===== config.mk =====
export PLATFORM = asap7
export DESIGN_NAME = lc3_mmio_ctrl_flat
export DESIGN_NICKNAME = d
export VERILOG_FILES = /design/src/rtl/lc3_mmio_pkg.sv /design/src/rtl/lc3_mmio_ctrl_if.sv /design/src/rtl/lc3_mmio_display.sv /design/src/rtl/lc3_mmio_ctrl.sv /design/src/flat_wrapper.sv
export SDC_FILE = /design/constraint.sdc
export NUM_CORES = 1
export LEC_CHECK = 0
export BUFFER_PORTS_ARGS = -buffer_cell BUFx2_ASAP7_75t_R
export CORE_ASPECT_RATIO = 0.5
export CORE_MARGIN = 1
export CORE_UTILIZATION = 53
export CORNER = TC
export CTS_BUF_LIST = BUFx8_ASAP7_75t_R
export DETAILED_ROUTE_END_ITERATION = 10
export PLACE_DENSITY = 0.88
export REMOVE_ABC_BUFFERS = 1
export SLEW_MARGIN = 20
export SYNTH_ARGS = -nofsm -noshare
export SYNTH_HDL_FRONTEND = slang
export SYNTH_SLANG_ARGS = --single-unit

===== constraint.sdc =====
# times in ps, capacitances in fF
create_clock -name clk -period 360 [get_ports clk]
set_input_delay 72 -clock clk [delete_from_list [all_inputs] [get_ports clk]]
set_output_delay 72 -clock clk [all_outputs]
set_load 2 [all_outputs]

===== src/rtl/lc3_mmio_pkg.sv =====
// Shared constants and types for the LC-3 memory-mapped I/O responder.
package lc3_mmio_pkg;
  localparam logic [15:0] MMIO_BASE = 16'hFE00;
  localparam logic [15:0] ADDR_KBSR = 16'hFE00;
  localparam logic [15:0] ADDR_KBDR = 16'hFE02;
  localparam logic [15:0] ADDR_DSR  = 16'hFE04;
  localparam logic [15:0] ADDR_DDR  = 16'hFE06;
  localparam logic [15:0] ADDR_MCR  = 16'hFFFE;

  localparam int READY_BIT = 15;
  localparam int IE_BIT    = 14;
  localparam int RUN_BIT   = 15;

  typedef enum logic [1:0] {IDLE, SEND, HOLD} dsp_state_t;
endpackage


===== src/rtl/lc3_mmio_ctrl_if.sv =====
// Datapath-side MMIO bus: address/data/strobes out of the core, read data back.
interface lc3_mmio_ctrl_if;
  logic [15:0] mmio_addr;
  logic [15:0] mmio_wdata;
  logic        mmio_load;
  logic        mmio_rd;
  logic [15:0] mmio_rdata;

  modport master (output mmio_addr, mmio_wdata, mmio_load, mmio_rd, input mmio_rdata);
  modport slave  (input mmio_addr, mmio_wdata, mmio_load, mmio_rd, output mmio_rdata);
endinterface


===== src/rtl/lc3_mmio_display.sv =====
// Display data register, byte handshake FSM and post-accept ready delay.
module lc3_mmio_display
  import lc3_mmio_pkg::*;
#(
  parameter int DSP_DELAY = 4
) (
  input  logic       clk,
  input  logic       rst,
  input  logic       ddr_wr_i,
  input  logic [7:0] ddr_wdata_i,
  input  logic       dsp_ready_i,
  output logic       dsp_valid_o,
  output logic [7:0] dsp_data_o,
  output logic       dsr_ready_o
);
  localparam int CW = $clog2(DSP_DELAY + 1);

  dsp_state_t  state_q;
  logic [7:0]  ddr_q;
  logic [CW-1:0] cnt_q;
  logic        valid_q;
  logic        rdy_q;

  always_ff @(posedge clk or negedge rst) begin
    if (!rst) begin
      state_q <= IDLE;
      ddr_q   <= 8'h00;
      cnt_q   <= '0;
      valid_q <= 1'b0;
      rdy_q   <= 1'b1;
    end else begin
      case (state_q)
        IDLE: if (ddr_wr_i) begin
          ddr_q   <= ddr_wdata_i;
          rdy_q   <= 1'b0;
          valid_q <= 1'b1;
          state_q <= SEND;
        end
        SEND: if (dsp_ready_i) begin
          // Counting down to zero inclusive gives DSP_DELAY edges to ready.
          cnt_q   <= CW'(DSP_DELAY - 1);
          valid_q <= 1'b0;
          state_q <= HOLD;
        end
        HOLD: if (cnt_q == '0) begin
          rdy_q   <= 1'b1;
          state_q <= IDLE;
        end else begin
          cnt_q <= cnt_q - 1'b1;
        end
        default: state_q <= IDLE;
      endcase
    end
  end

  assign dsp_valid_o = valid_q;
  assign dsp_data_o  = ddr_q;
  assign dsr_ready_o = rdy_q;
endmodule


===== src/rtl/lc3_mmio_ctrl.sv =====
// LC-3 MMIO responder: keyboard, display, MCR registers and interrupt request.
module lc3_mmio_ctrl
  import lc3_mmio_pkg::*;
#(
  parameter int         DSP_DELAY = 4,
  parameter logic [2:0] KB_PRIO   = 3'd4,
  parameter logic [2:0] DSP_PRIO  = 3'd4,
  parameter logic [7:0] KB_VEC    = 8'h80,
  parameter logic [7:0] DSP_VEC   = 8'h81
) (
  input  logic                  clk,
  input  logic                  rst,
  lc3_mmio_ctrl_if.slave        bus,
  input  logic                  kb_valid,
  input  logic [7:0]            kb_data,
  output logic                  kb_ready,
  output logic                  dsp_valid,
  output logic [7:0]            dsp_data,
  input  logic                  dsp_ready,
  output logic                  irq,
  output logic [2:0]            intp,
  output logic [7:0]            intv,
  output logic                  mcr_run
);
  logic       kbsr_rdy_q, kbsr_ie_q;
  logic [7:0] kbdr_q;
  logic       dsr_ie_q, mcr_run_q;
  logic       irq_q;
  logic [2:0] intp_q;
  logic [7:0] intv_q;
  logic       dsr_rdy;
  logic       kb_req, dsp_req;
  logic       unused_wdata;

  wire wr_kbsr = bus.mmio_load && bus.mmio_addr == ADDR_KBSR;
  wire wr_dsr  = bus.mmio_load && bus.mmio_addr == ADDR_DSR;
  wire wr_ddr  = bus.mmio_load && bus.mmio_addr == ADDR_DDR;
  wire wr_mcr  = bus.mmio_load && bus.mmio_addr == ADDR_MCR;
  wire rd_kbdr = bus.mmio_rd   && bus.mmio_addr == ADDR_KBDR;

  assign unused_wdata = ^bus.mmio_wdata[13:8];

  lc3_mmio_display #(.DSP_DELAY(DSP_DELAY)) u_dsp (
    .clk        (clk),
    .rst        (rst),
    .ddr_wr_i   (wr_ddr),
    .ddr_wdata_i(bus.mmio_wdata[7:0]),
    .dsp_ready_i(dsp_ready),
    .dsp_valid_o(dsp_valid),
    .dsp_data_o (dsp_data),
    .dsr_ready_o(dsr_rdy)
  );

  assign kb_ready = !kbsr_rdy_q;
  assign kb_req   = kbsr_rdy_q && kbsr_ie_q;
  assign dsp_req  = dsr_rdy && dsr_ie_q;

  always_ff @(posedge clk or negedge rst) begin
    if (!rst) begin
      kbsr_rdy_q <= 1'b0;
      kbsr_ie_q  <= 1'b0;
      kbdr_q     <= 8'h00;
      dsr_ie_q   <= 1'b0;
      mcr_run_q  <= 1'b1;
      irq_q      <= 1'b0;
      intp_q     <= 3'd0;
      intv_q     <= 8'h00;
    end else begin
      // Capture wins over the read-clear; they cannot collide since capture needs ready=0.
      if (kb_valid && kb_ready) begin
        kbdr_q     <= kb_data;
        kbsr_rdy_q <= 1'b1;
      end else if (rd_kbdr) begin
        kbsr_rdy_q <= 1'b0;
      end
      if (wr_kbsr) kbsr_ie_q <= bus.mmio_wdata[IE_BIT];
      if (wr_dsr)  dsr_ie_q  <= bus.mmio_wdata[IE_BIT];
      if (wr_mcr)  mcr_run_q <= bus.mmio_wdata[RUN_BIT];

      irq_q <= kb_req || dsp_req;
      if (kb_req) begin
        intp_q <= KB_PRIO;
        intv_q <= KB_VEC;
      end else if (dsp_req) begin
        intp_q <= DSP_PRIO;
        intv_q <= DSP_VEC;
      end else begin
        intp_q <= 3'd0;
        intv_q <= 8'h00;
      end
    end
  end

  always_comb begin
    bus.mmio_rdata = 16'h0000;
    if (bus.mmio_addr >= MMIO_BASE) begin
      case (bus.mmio_addr)
        ADDR_KBSR: begin
          bus.mmio_rdata[READY_BIT] = kbsr_rdy_q;
          bus.mmio_rdata[IE_BIT]    = kbsr_ie_q;
        end
        ADDR_KBDR: bus.mmio_rdata = {8'h00, kbdr_q};
        ADDR_DSR: begin
          bus.mmio_rdata[READY_BIT] = dsr_rdy;
          bus.mmio_rdata[IE_BIT]    = dsr_ie_q;
        end
        ADDR_MCR: bus.mmio_rdata[RUN_BIT] = mcr_run_q;
        default:  bus.mmio_rdata = 16'h0000;
      endcase
    end
  end

  assign irq     = irq_q;
  assign intp    = intp_q;
  assign intv    = intv_q;
  assign mcr_run = mcr_run_q;
endmodule


===== src/flat_wrapper.sv =====
// flat-port wrapper written by rule: the top's interface ports become plain ports
module lc3_mmio_ctrl_flat import lc3_mmio_pkg::*;
#(
  parameter int         DSP_DELAY = 4,
  parameter logic [2:0] KB_PRIO   = 3'd4,
  parameter logic [2:0] DSP_PRIO  = 3'd4,
  parameter logic [7:0] KB_VEC    = 8'h80,
  parameter logic [7:0] DSP_VEC   = 8'h81
)
  (clk, rst, kb_valid, kb_data, kb_ready, dsp_valid, dsp_data, dsp_ready, irq, intp, intv, mcr_run, bus_mmio_addr, bus_mmio_wdata, bus_mmio_load, bus_mmio_rd, bus_mmio_rdata);
  lc3_mmio_ctrl_if bus_i ();
  input  logic clk;
  input  logic rst;
  input  logic kb_valid;
  input  logic [7:0] kb_data;
  output logic kb_ready;
  output logic dsp_valid;
  output logic [7:0] dsp_data;
  input  logic dsp_ready;
  output logic irq;
  output logic [2:0] intp;
  output logic [7:0] intv;
  output logic mcr_run;
  input wire logic [$bits(bus_i.mmio_addr)-1:0] bus_mmio_addr;
  input wire logic [$bits(bus_i.mmio_wdata)-1:0] bus_mmio_wdata;
  input wire logic [$bits(bus_i.mmio_load)-1:0] bus_mmio_load;
  input wire logic [$bits(bus_i.mmio_rd)-1:0] bus_mmio_rd;
  output wire logic [$bits(bus_i.mmio_rdata)-1:0] bus_mmio_rdata;
  assign bus_i.mmio_addr = bus_mmio_addr;
  assign bus_i.mmio_wdata = bus_mmio_wdata;
  assign bus_i.mmio_load = bus_mmio_load;
  assign bus_i.mmio_rd = bus_mmio_rd;
  assign bus_mmio_rdata = bus_i.mmio_rdata;
  lc3_mmio_ctrl #(.DSP_DELAY(DSP_DELAY), .KB_PRIO(KB_PRIO), .DSP_PRIO(DSP_PRIO), .KB_VEC(KB_VEC), .DSP_VEC(DSP_VEC)) u_core (.clk(clk), .rst(rst), .bus(bus_i), .kb_valid(kb_valid), .kb_data(kb_data), .kb_ready(kb_ready), .dsp_valid(dsp_valid), .dsp_data(dsp_data), .dsp_ready(dsp_ready), .irq(irq), .intp(intp), .intv(intv), .mcr_run(mcr_run));
endmodule

==> results of run 1 <==
[report_power, final]
part	internal, W	switching (W)	total, W
Clock	0.0000489	0.0000337	0.0000826
Sequential	0.0000833	0.00000885	0.0000921
Combinational	0.0000192	0.0000205	0.0000398
[routing by layer]
layer  global-route usage [%]  up-vias  wire [µm]
M1                          -      677          -
M2                       15.0      911        155
M3                       15.6      146        217
M4                       3.85       51         53
M5                       4.31        0         42
M6                          0        0          0
M7                          0        -          0
[critical path, stage by stage]
cell	delay [ps]
BUFx2	14
AND4x1	29
AND4x1	62
NAND3x2	38
NOR2x1	16
BUFx2	24
[registers in the layout, indices dropped and copies added, names as in the netlist]
name and count:
u_core.kbdr_q 8, u_core.u_dsp.state_q 2, u_core.kbsr_ie_q 1, u_core.dsr_ie_q 1, u_core.u_dsp.dsp_valid_o 1, u_core.mcr_run 1
u_core.u_dsp.dsr_ready_o 1, u_core.intv 2, u_core.u_dsp.cnt_q 3, u_core.u_dsp.dsp_data_o 8, u_core.kbsr_rdy_q 1
[worst paths after layout]
path	start	to	slack, ps	cells after the start
max in group asynchronous	rst	u_core.mcr_run$_DFFE_PN1P_	250	1
min	rst	u_core.kbdr_q[7]$_DFFE_PN0P_	45	1
min reg2reg	u_core.u_dsp.cnt_q[2]$_DFFE_PN0P_	u_core.u_dsp.cnt_q[2]$_DFFE_PN0P_	54	1
max reg2reg	u_core.u_dsp.state_q[0]$_DFFE_PN0P_	u_core.u_dsp.dsr_ready_o$_DFFE_PN1P_	117	3
max	bus_mmio_addr[11]	bus_mmio_rdata[7]	28	6
min in group clk	kb_data[6]	u_core.kbdr_q[6]$_DFFE_PN0P_	49	2
[cells in the mapped netlist, drive strengths merged]
cell / count / area share (%)
INV: 23 / 4.2
OA21: 10 / 4.3
TIELO: 1 / 0.18
BUF: 22 / 8.5
AND5: 1 / 0.49
OR4: 1 / 0.43
AOI21: 4 / 2.0
TIEHI: 1 / 0.18
AND2: 7 / 2.8
AO32: 2 / 0.98
AO21: 13 / 5.3
AND3: 2 / 0.74
OR3: 3 / 1.1
OA211: 1 / 0.49
NOR3: 1 / 1.2
AND4: 15 / 6.8
OAI21: 2 / 0.98
NOR2: 11 / 4.1
NAND2: 12 / 4.4
OA22: 1 / 0.61
NAND3: 5 / 3.9
DFFASRHQN: 29 / 46
[kinds of logic (layout without fill, tap and decap cells)]
family                 count (synthesis)  count (layout)
AOI/OAI and AO/OA                     33              33
other                                  2              43
and+or+nand+nor                       58              58
DFF                                   29              29
buffers and inverters                 45              97
[cell type report]
cell class | count | area (µm²)
fill | 237 | 12.7
sequential | 29 | 11.0
multi-input combinational | 91 | 9.65
timing repair buffer | 66 | 4.84
tie | 43 | 1.88
inverter | 23 | 1.01
tap | 34 | 0.991
clock buffer | 5 | 0.875
clock inverter | 3 | 0.160
[metrics by stage]
| stage | power, W | worst slack (ps) | std cells |
|---|---|---|---|
| 2_1_floorplan | 0.000119 | 30.2 | 186 |
| 3_3_place_gp | 0.000132 | 30.4 | 286 |
| 3_5_place_dp | 0.000133 | 27.8 | 286 |
| 4_1_cts | 0.000215 | 26.8 | 294 |
| 5_1_grt | 0.000221 | 18.1 | 294 |
| 6_report | 0.000215 | 28.2 | 294 |
==> results.yml, run 1 <==
sta:
  min_period_ps: 332
  fmax_ghz: 3.01
  finalSetupTns_ps: 0
  relSlewSlack_pct: 56.2
  finClkSkew_ps: 1.55
  setup_viol: 0
  worst_pin_slew_ps: 140
  hold_ws_ps: 44.5
  fin_crit_sh_pct: 92.2
  hold_viol_final: 0
  rsz0062_at_grt: "no"
  maxSlewViolCount: 0
synth:
  synth_area_um2: 23.8
  ys_seq_area_share_pct: 46.3
  synth-compound-area-share_pct: 14.7
  syn_area_per_cell_um2: 0.142
  synthAdderAreaFrac_pct: 0
  synthXorXnorAreaFrac_pct: 0
  synth_cells: 167
  synth_comb_area_leader: "simple AND/OR/NAND/NOR gates"
  yosys.area_share.simple_pct: 26.0
  ys_ff_latch: 29
  ys_types: 28
  yosys_warnings: 1
worst_setup_path:
  start_kind: "primary input"
  cp_max_fo: 9
  worstSetupPathType: "in -> out"
  worstPathRequired_ps: 288
  cp.arrival_ps: 260
  endpoint_kind: "output pin"
detailed_routing:
  viasPerCell: 6.07
  route.detailed.drc: 0
  ant_nets: 0
  dr.pass1.iters: 4
  via_count: 1785
  drtIter0Drc: 46
  drt-wirelength-per-cell_um: 1.60
  wl_um: 470
cells_and_area:
  final_common_cell: "BUFx2"
  num-nets-final: 305
  n_antenna_cell: 0
  most-common-layout-cells: "BUFx2 (64), DFFASRHQNx1 (29), TIEHIx1 (29)"
  fin_util_pct: 70.5
  drive_gt1_share_pct: 41.5
  design_area_um2: 30.4
  area_growth_syn_to_layout_pct: 28.0
grt:
  grt_overflow: 0
  grt_max_degree: 30
  grt_pass1_vias: 1818
  grt_use_total_pct: 7.81
  grt_pass1_wl_um: 766
die:
  ioPinCount: 85
  num_rows: 17
  die_area_um2: 77.2
  die_w_um: 11.5
  start_util_pct: 55.1
  die_h_um: 6.73
  core_um2: 43.1
placed_design:
  port_buffers: 64
  hpwl_um: 383
  gp_congestion: 0.501
  place_area_um2: 29.4
cts:
  cts.sinks: 29
  clock_tree.htree_level_count: 2
  hold_buffers: 0
  clockRootBuffer: "BUFx8"
  clk_latency_ps: 46
  cts_inserted_buffers: 5
  clk_path_buf_depth: 2
  cts_setup_buffers: 0
  cts_resized: 0
  cts_tree: "built"
  cts.clk_slew.worst_paths_ps: 13
status:
  status: "completed"
power_and_ir_drop:
  irDropWorstVdd_mv: 2.31
  p_per_area_nw_per_um2: 7060
  power.leakage_nw: 23.3
job:
  drv_cap: 0
min_path:
  hp-class: "in -> async"
Note: power is estimated with default switching activity, not from simulation.
==> run 2, diff against run 1 <==
--- a/config.mk
+++ b/config.mk
@@ -8,11 +8,11 @@
 export BUFFER_PORTS_ARGS = -buffer_cell BUFx2_ASAP7_75t_R
 export CORE_ASPECT_RATIO = 0.5
 export CORE_MARGIN = 1
-export CORE_UTILIZATION = 53
+export CORE_UTILIZATION = 49
 export CORNER = TC
 export CTS_BUF_LIST = BUFx8_ASAP7_75t_R
 export DETAILED_ROUTE_END_ITERATION = 10
-export PLACE_DENSITY = 0.88
+export PLACE_DENSITY = 0.82
 export REMOVE_ABC_BUFFERS = 1
 export SLEW_MARGIN = 20
 export SYNTH_ARGS = -nofsm -noshare
==> run 2 against run 1 <==
Flip-flop and latch count stayed put. Power grew 8.4%. Register-to-register slack improved by 3 ps. Critical path type unchanged.
==> results.yml, run 2 (synthesized netlist as in run 1, its figures left out) <==
status:
  status: "completed"
grt:
  grt_overflow: 0
  grt_max_degree: 30
  grt_pass1_wl_um: 759
  grt_use_total_pct: 7.35
  grt_pass1_vias: 1764
cts:
  clk_path_buf_depth: 2
  clockRootBuffer: "BUFx8"
  cts_tree: "built"
  hold_buffers: 0
  cts_resized: 0
  cts_setup_buffers: 0
  clock_tree.htree_level_count: 2
  cts_inserted_buffers: 5
  cts.sinks: 29
  cts.clk_slew.worst_paths_ps: 14
  clk_latency_ps: 47
placed_design:
  hpwl_um: 380
  port_buffers: 64
  placedCellCount: 286
  gp_congestion: 0.513
detailed_routing:
  wl_um: 474
  route.detailed.drc: 0
  dr_wl_m3_um: 213
  via_count: 1761
  wl_m2_um: 148
  ant_nets: 0
  m4WireLength_um: 56
  dr.pass1.iters: 3
  drtIter0Drc: 33
  drt-wirelength-per-cell_um: 1.61
  viasPerCell: 5.99
worst_setup_path:
  endpoint_kind: "output pin"
  worstPathRequired_ps: 288
  cp_max_fo: 7
  worstSetupPathType: "in -> out"
  start_kind: "primary input"
  cp.arrival_ps: 255
sta:
  finalSetupTns_ps: 0
  setup_viol: 0
  finClkSkew_ps: 1.79
  maxSlewViolCount: 0
  worst_pin_slew_ps: 141
  hold_viol_final: 0
  min_period_ps: 327
  rsz0062_at_grt: "no"
  fin_crit_sh_pct: 90.7
  fmax_ghz: 3.06
  relSlewSlack_pct: 55.9
die:
  num_rows: 17
  die_h_um: 6.92
  die_area_um2: 82.0
  start_util_pct: 52.9
  core_um2: 44.9
  die_w_um: 11.8
  ioPinCount: 85
power_and_ir_drop:
  power.leakage_nw: 23.7
  p_per_area_nw_per_um2: 7590
  irDropWorstVdd_mv: 2.26
job:
  drv_cap: 0
cells_and_area:
  drive_gt1_share_pct: 41.9
  seq_area_um2: 11.0
  num-nets-final: 305
  final_common_cell: "BUFx2"
  multi_input_area_um2: 9.65
  area_growth_syn_to_layout_pct: 29.0
  fillers: 224
  most-common-layout-cells: "BUFx2 (64), DFFASRHQNx1 (29), TIEHIx1 (29)"
  n_antenna_cell: 0
  layout.cells.non_filler: 294
min_path:
  hp-class: "in -> async"
[run 2: layout make-up]
| class | count | share of cell area, % |
|---|---|---|
| flip-flops and latches | 29 | 35.9 |
| inverters | 23 | 3.28 |
| clock buffers | 7 | 4.00 |
| clock inverters | 1 | 0.190 |
| multi-input cells | 91 | 31.5 |
| well taps | 34 | 3.24 |
| tie cells | 43 | 6.14 |
| repair buffers | 66 | 15.8 |
[run 2: worst max-delay path, cell delays in order]
cell	delay (ps)
BUFx2	14
AND4x1	29
AND4x1	51
BUFx3	36
AO32x1	28
BUFx2	23
[run 2: path summary, 6_finish.rpt]
| kind | from | to | cells after the start | slack (ps) |
|---|---|---|---|---|
| worst max-delay path | bus_mmio_addr[11] | bus_mmio_rdata[15] | 6 | 33 |
| worst max register to register | u_core.u_dsp.state_q[0]$_DFFE_PN0P_ | u_core.u_dsp.dsr_ready_o$_DFFE_PN1P_ | 3 | 119 |
| worst min register to register | u_core.u_dsp.cnt_q[2]$_DFFE_PN0P_ | u_core.u_dsp.cnt_q[2]$_DFFE_PN0P_ | 1 | 54 |
| min in group clk | kb_data[2] | u_core.kbdr_q[2]$_DFFE_PN0P_ | 2 | 48 |
| worst min-delay path | rst | u_core.u_dsp.dsp_valid_o$_DFFE_PN0P_ | 1 | 43 |
| max in group asynchronous | rst | u_core.u_dsp.dsr_ready_o$_DFFE_PN1P_ | 1 | 255 |
[run 2: layer usage]
layer	share of wire (%)	global-route usage (%)	vias up
M6	0	0	0
M7	0	0	-
M4	12	4.24	59
M2	31	13.1	911
M5	11	6.24	0
M3	45	13.2	114
M1	-	-	677
[run 2: through the flow]
step | setup slack [ps] | area (µm²) | util, % | hold slack, ps | power [W]
finish | 33.4 | 30.6 | 68.3 | 42.9 | 0.000233
global route | 29.4 | 30.6 | 68.3 | 47.1 | 0.000240
CTS | 35.1 | 30.6 | 68.3 | 46.9 | 0.000233
detailed placement | 35.1 | 29.4 | 65.5 | 54.6 | 0.000133
global placement | 38.3 | 29.4 | 65.5 | 54.1 | 0.000132
floorplan | 30.2 | 23.5 | - | 45.3 | 0.000119
[run 2: report_power, final]
group | switching, W | leakage, nW | internal (W)
combinational | 0.0000203 | 17.0 | 0.0000192
sequential | 0.00000877 | 4.97 | 0.0000833
clock | 0.0000348 | 1.72 | 0.0000662
==> run 3, diff against run 2 <==
--- a/config.mk
+++ b/config.mk
@@ -8,11 +8,12 @@
 export BUFFER_PORTS_ARGS = -buffer_cell BUFx2_ASAP7_75t_R
 export CORE_ASPECT_RATIO = 0.5
 export CORE_MARGIN = 1
-export CORE_UTILIZATION = 49
+export CORE_UTILIZATION = 53
 export CORNER = TC
 export CTS_BUF_LIST = BUFx8_ASAP7_75t_R
 export DETAILED_ROUTE_END_ITERATION = 10
-export PLACE_DENSITY = 0.82
+export MAX_ROUTING_LAYER = M5
+export PLACE_DENSITY = 0.88
 export REMOVE_ABC_BUFFERS = 1
 export SLEW_MARGIN = 20
 export SYNTH_ARGS = -nofsm -noshare
==> run 3 against run 2 <==
Final cell count down 0.34%. Critical endpoint is now bus_mmio_rdata[5]. Maximum frequency is 2.4% lower. Clock skew decreased by 0.30 ps.
==> results.yml, run 3 (synthesized netlist as in run 1, its figures left out) <==
status:
  status: "completed"
detailed_routing:
  drtIter0Drc: 46
  drt-wirelength-per-cell_um: 1.61
  route.detailed.drc: 0
  ant_nets: 0
  via_count: 1816
  viasPerCell: 6.20
  dr.pass1.iters: 2
  wl_um: 471
die:
  core_um2: 43.1
  die_area_um2: 77.2
  die_h_um: 6.73
  die_w_um: 11.5
  start_util_pct: 55.1
  num_rows: 17
  ioPinCount: 85
cells_and_area:
  num-nets-final: 305
  n_antenna_cell: 0
  drive_gt1_share_pct: 41.3
  final_common_cell: "BUFx2"
  area_growth_syn_to_layout_pct: 28.2
  most-common-layout-cells: "BUFx2 (64), DFFASRHQNx1 (29), TIEHIx1 (29)"
worst_setup_path:
  endpoint_kind: "output pin"
  cp_max_fo: 9
  crit_buf_inv: 2
  crit_chain: "BUFx2 -> AND4x1 -> AND4x1 -> NAND3x2 -> NOR2x1 -> BUFx2"
  worstSetupPathType: "in -> out"
  max_stage_delay_ps: 64
  crit_family: "simple AND/OR/NAND/NOR gates"
  crit_path_top_delay_cell: "AND4x1"
  worstPathRequired_ps: 288
  cp.arrival_ps: 262
  start_kind: "primary input"
cts:
  clk_latency_ps: 45
  cts_inserted_buffers: 5
  clk_path_buf_depth: 2
  cts.clk_slew.worst_paths_ps: 13
  cts_resized: 0
  clock_tree.htree_level_count: 2
  hold_buffers: 0
  cts.sinks: 29
  cts_setup_buffers: 0
  clockRootBuffer: "BUFx8"
  cts_tree: "built"
sta:
  hold_viol_final: 0
  setup_viol: 0
  relSlewSlack_pct: 55.8
  maxSlewViolCount: 0
  fin_crit_sh_pct: 92.9
  fmax_ghz: 2.99
  rsz0062_at_grt: "no"
  finClkSkew_ps: 1.49
  worst_pin_slew_ps: 142
  finalSetupTns_ps: 0
  min_period_ps: 334
min_path:
  hp-class: "in -> async"
grt:
  grt_max_degree: 30
  grt_use_total_pct: 10.2
  grt_pass1_wl_um: 771
  grt_overflow: 0
  grt_pass1_vias: 1748
power_and_ir_drop:
  power_w: 0.000221
  power.leakage_nw: 23.4
  p_per_area_nw_per_um2: 7250
  irDropWorstVdd_mv: 2.52
job:
  drv_cap: 0
placed_design:
  port_buffers: 64
  gp_congestion: 0.553
  hpwl_um: 373
## run 3: final timing paths
check | slack, ps | from | end | depth (start not counted)
setup / recovery | 26 | bus_mmio_addr[11] | bus_mmio_rdata[5] | 6
hold / removal | 46 | rst | u_core.kbdr_q[0]$_DFFE_PN0P_ | 1
setup reg to reg | 117 | u_core.u_dsp.state_q[0]$_DFFE_PN0P_ | u_core.u_dsp.dsr_ready_o$_DFFE_PN1P_ | 3
hold reg to reg | 54 | u_core.u_dsp.cnt_q[2]$_DFFE_PN0P_ | u_core.u_dsp.cnt_q[2]$_DFFE_PN0P_ | 1
max in group asynchronous | 251 | rst | u_core.mcr_run$_DFFE_PN1P_ | 1
min in group clk | 50 | kb_data[5] | u_core.kbdr_q[5]$_DFFE_PN0P_ | 2
## run 3: layout make-up
| class | instances | area, µm² |
|---|---|---|
| tie cells | 43 | 1.88 |
| multi-input cells | 91 | 9.65 |
| flip-flops and latches | 29 | 11.0 |
| clock inverters | 1 | 0.0437 |
| clock buffers | 6 | 1.05 |
| well taps | 34 | 0.991 |
| inverters | 23 | 1.01 |
| fillers | 221 | 12.7 |
| repair buffers | 66 | 4.84 |
## run 3: routing by layer
layer	track usage, %	routed length [µm]
M3	14.9	208
M4	2.77	41
M6	-	0
M2	16.0	170
M7	-	0
M5	5.14	50
## run 3: stage by stage
step                cell area (µm²)  hold WS [ps]  std cells  utilization [%]  setup slack [ps]
detailed placement             29.4          54.6        286             68.1              26.6
floorplan                      23.5          45.3        186                -              30.2
CTS                            30.5          47.7        293             70.6              26.5
global route                   30.5          47.2        293             70.6              19.5
global placement               29.4          54.1        286             68.1              29.7
finish                         30.5          45.9        293             70.6              25.5
## run 3: report_power, final
| group | internal [W] | switching, W | total (W) |
|---|---|---|---|
| Clock | 0.0000568 | 0.0000316 | 0.0000884 |
| Sequential | 0.0000833 | 0.00000865 | 0.0000920 |
| Combinational | 0.0000193 | 0.0000213 | 0.0000406 |
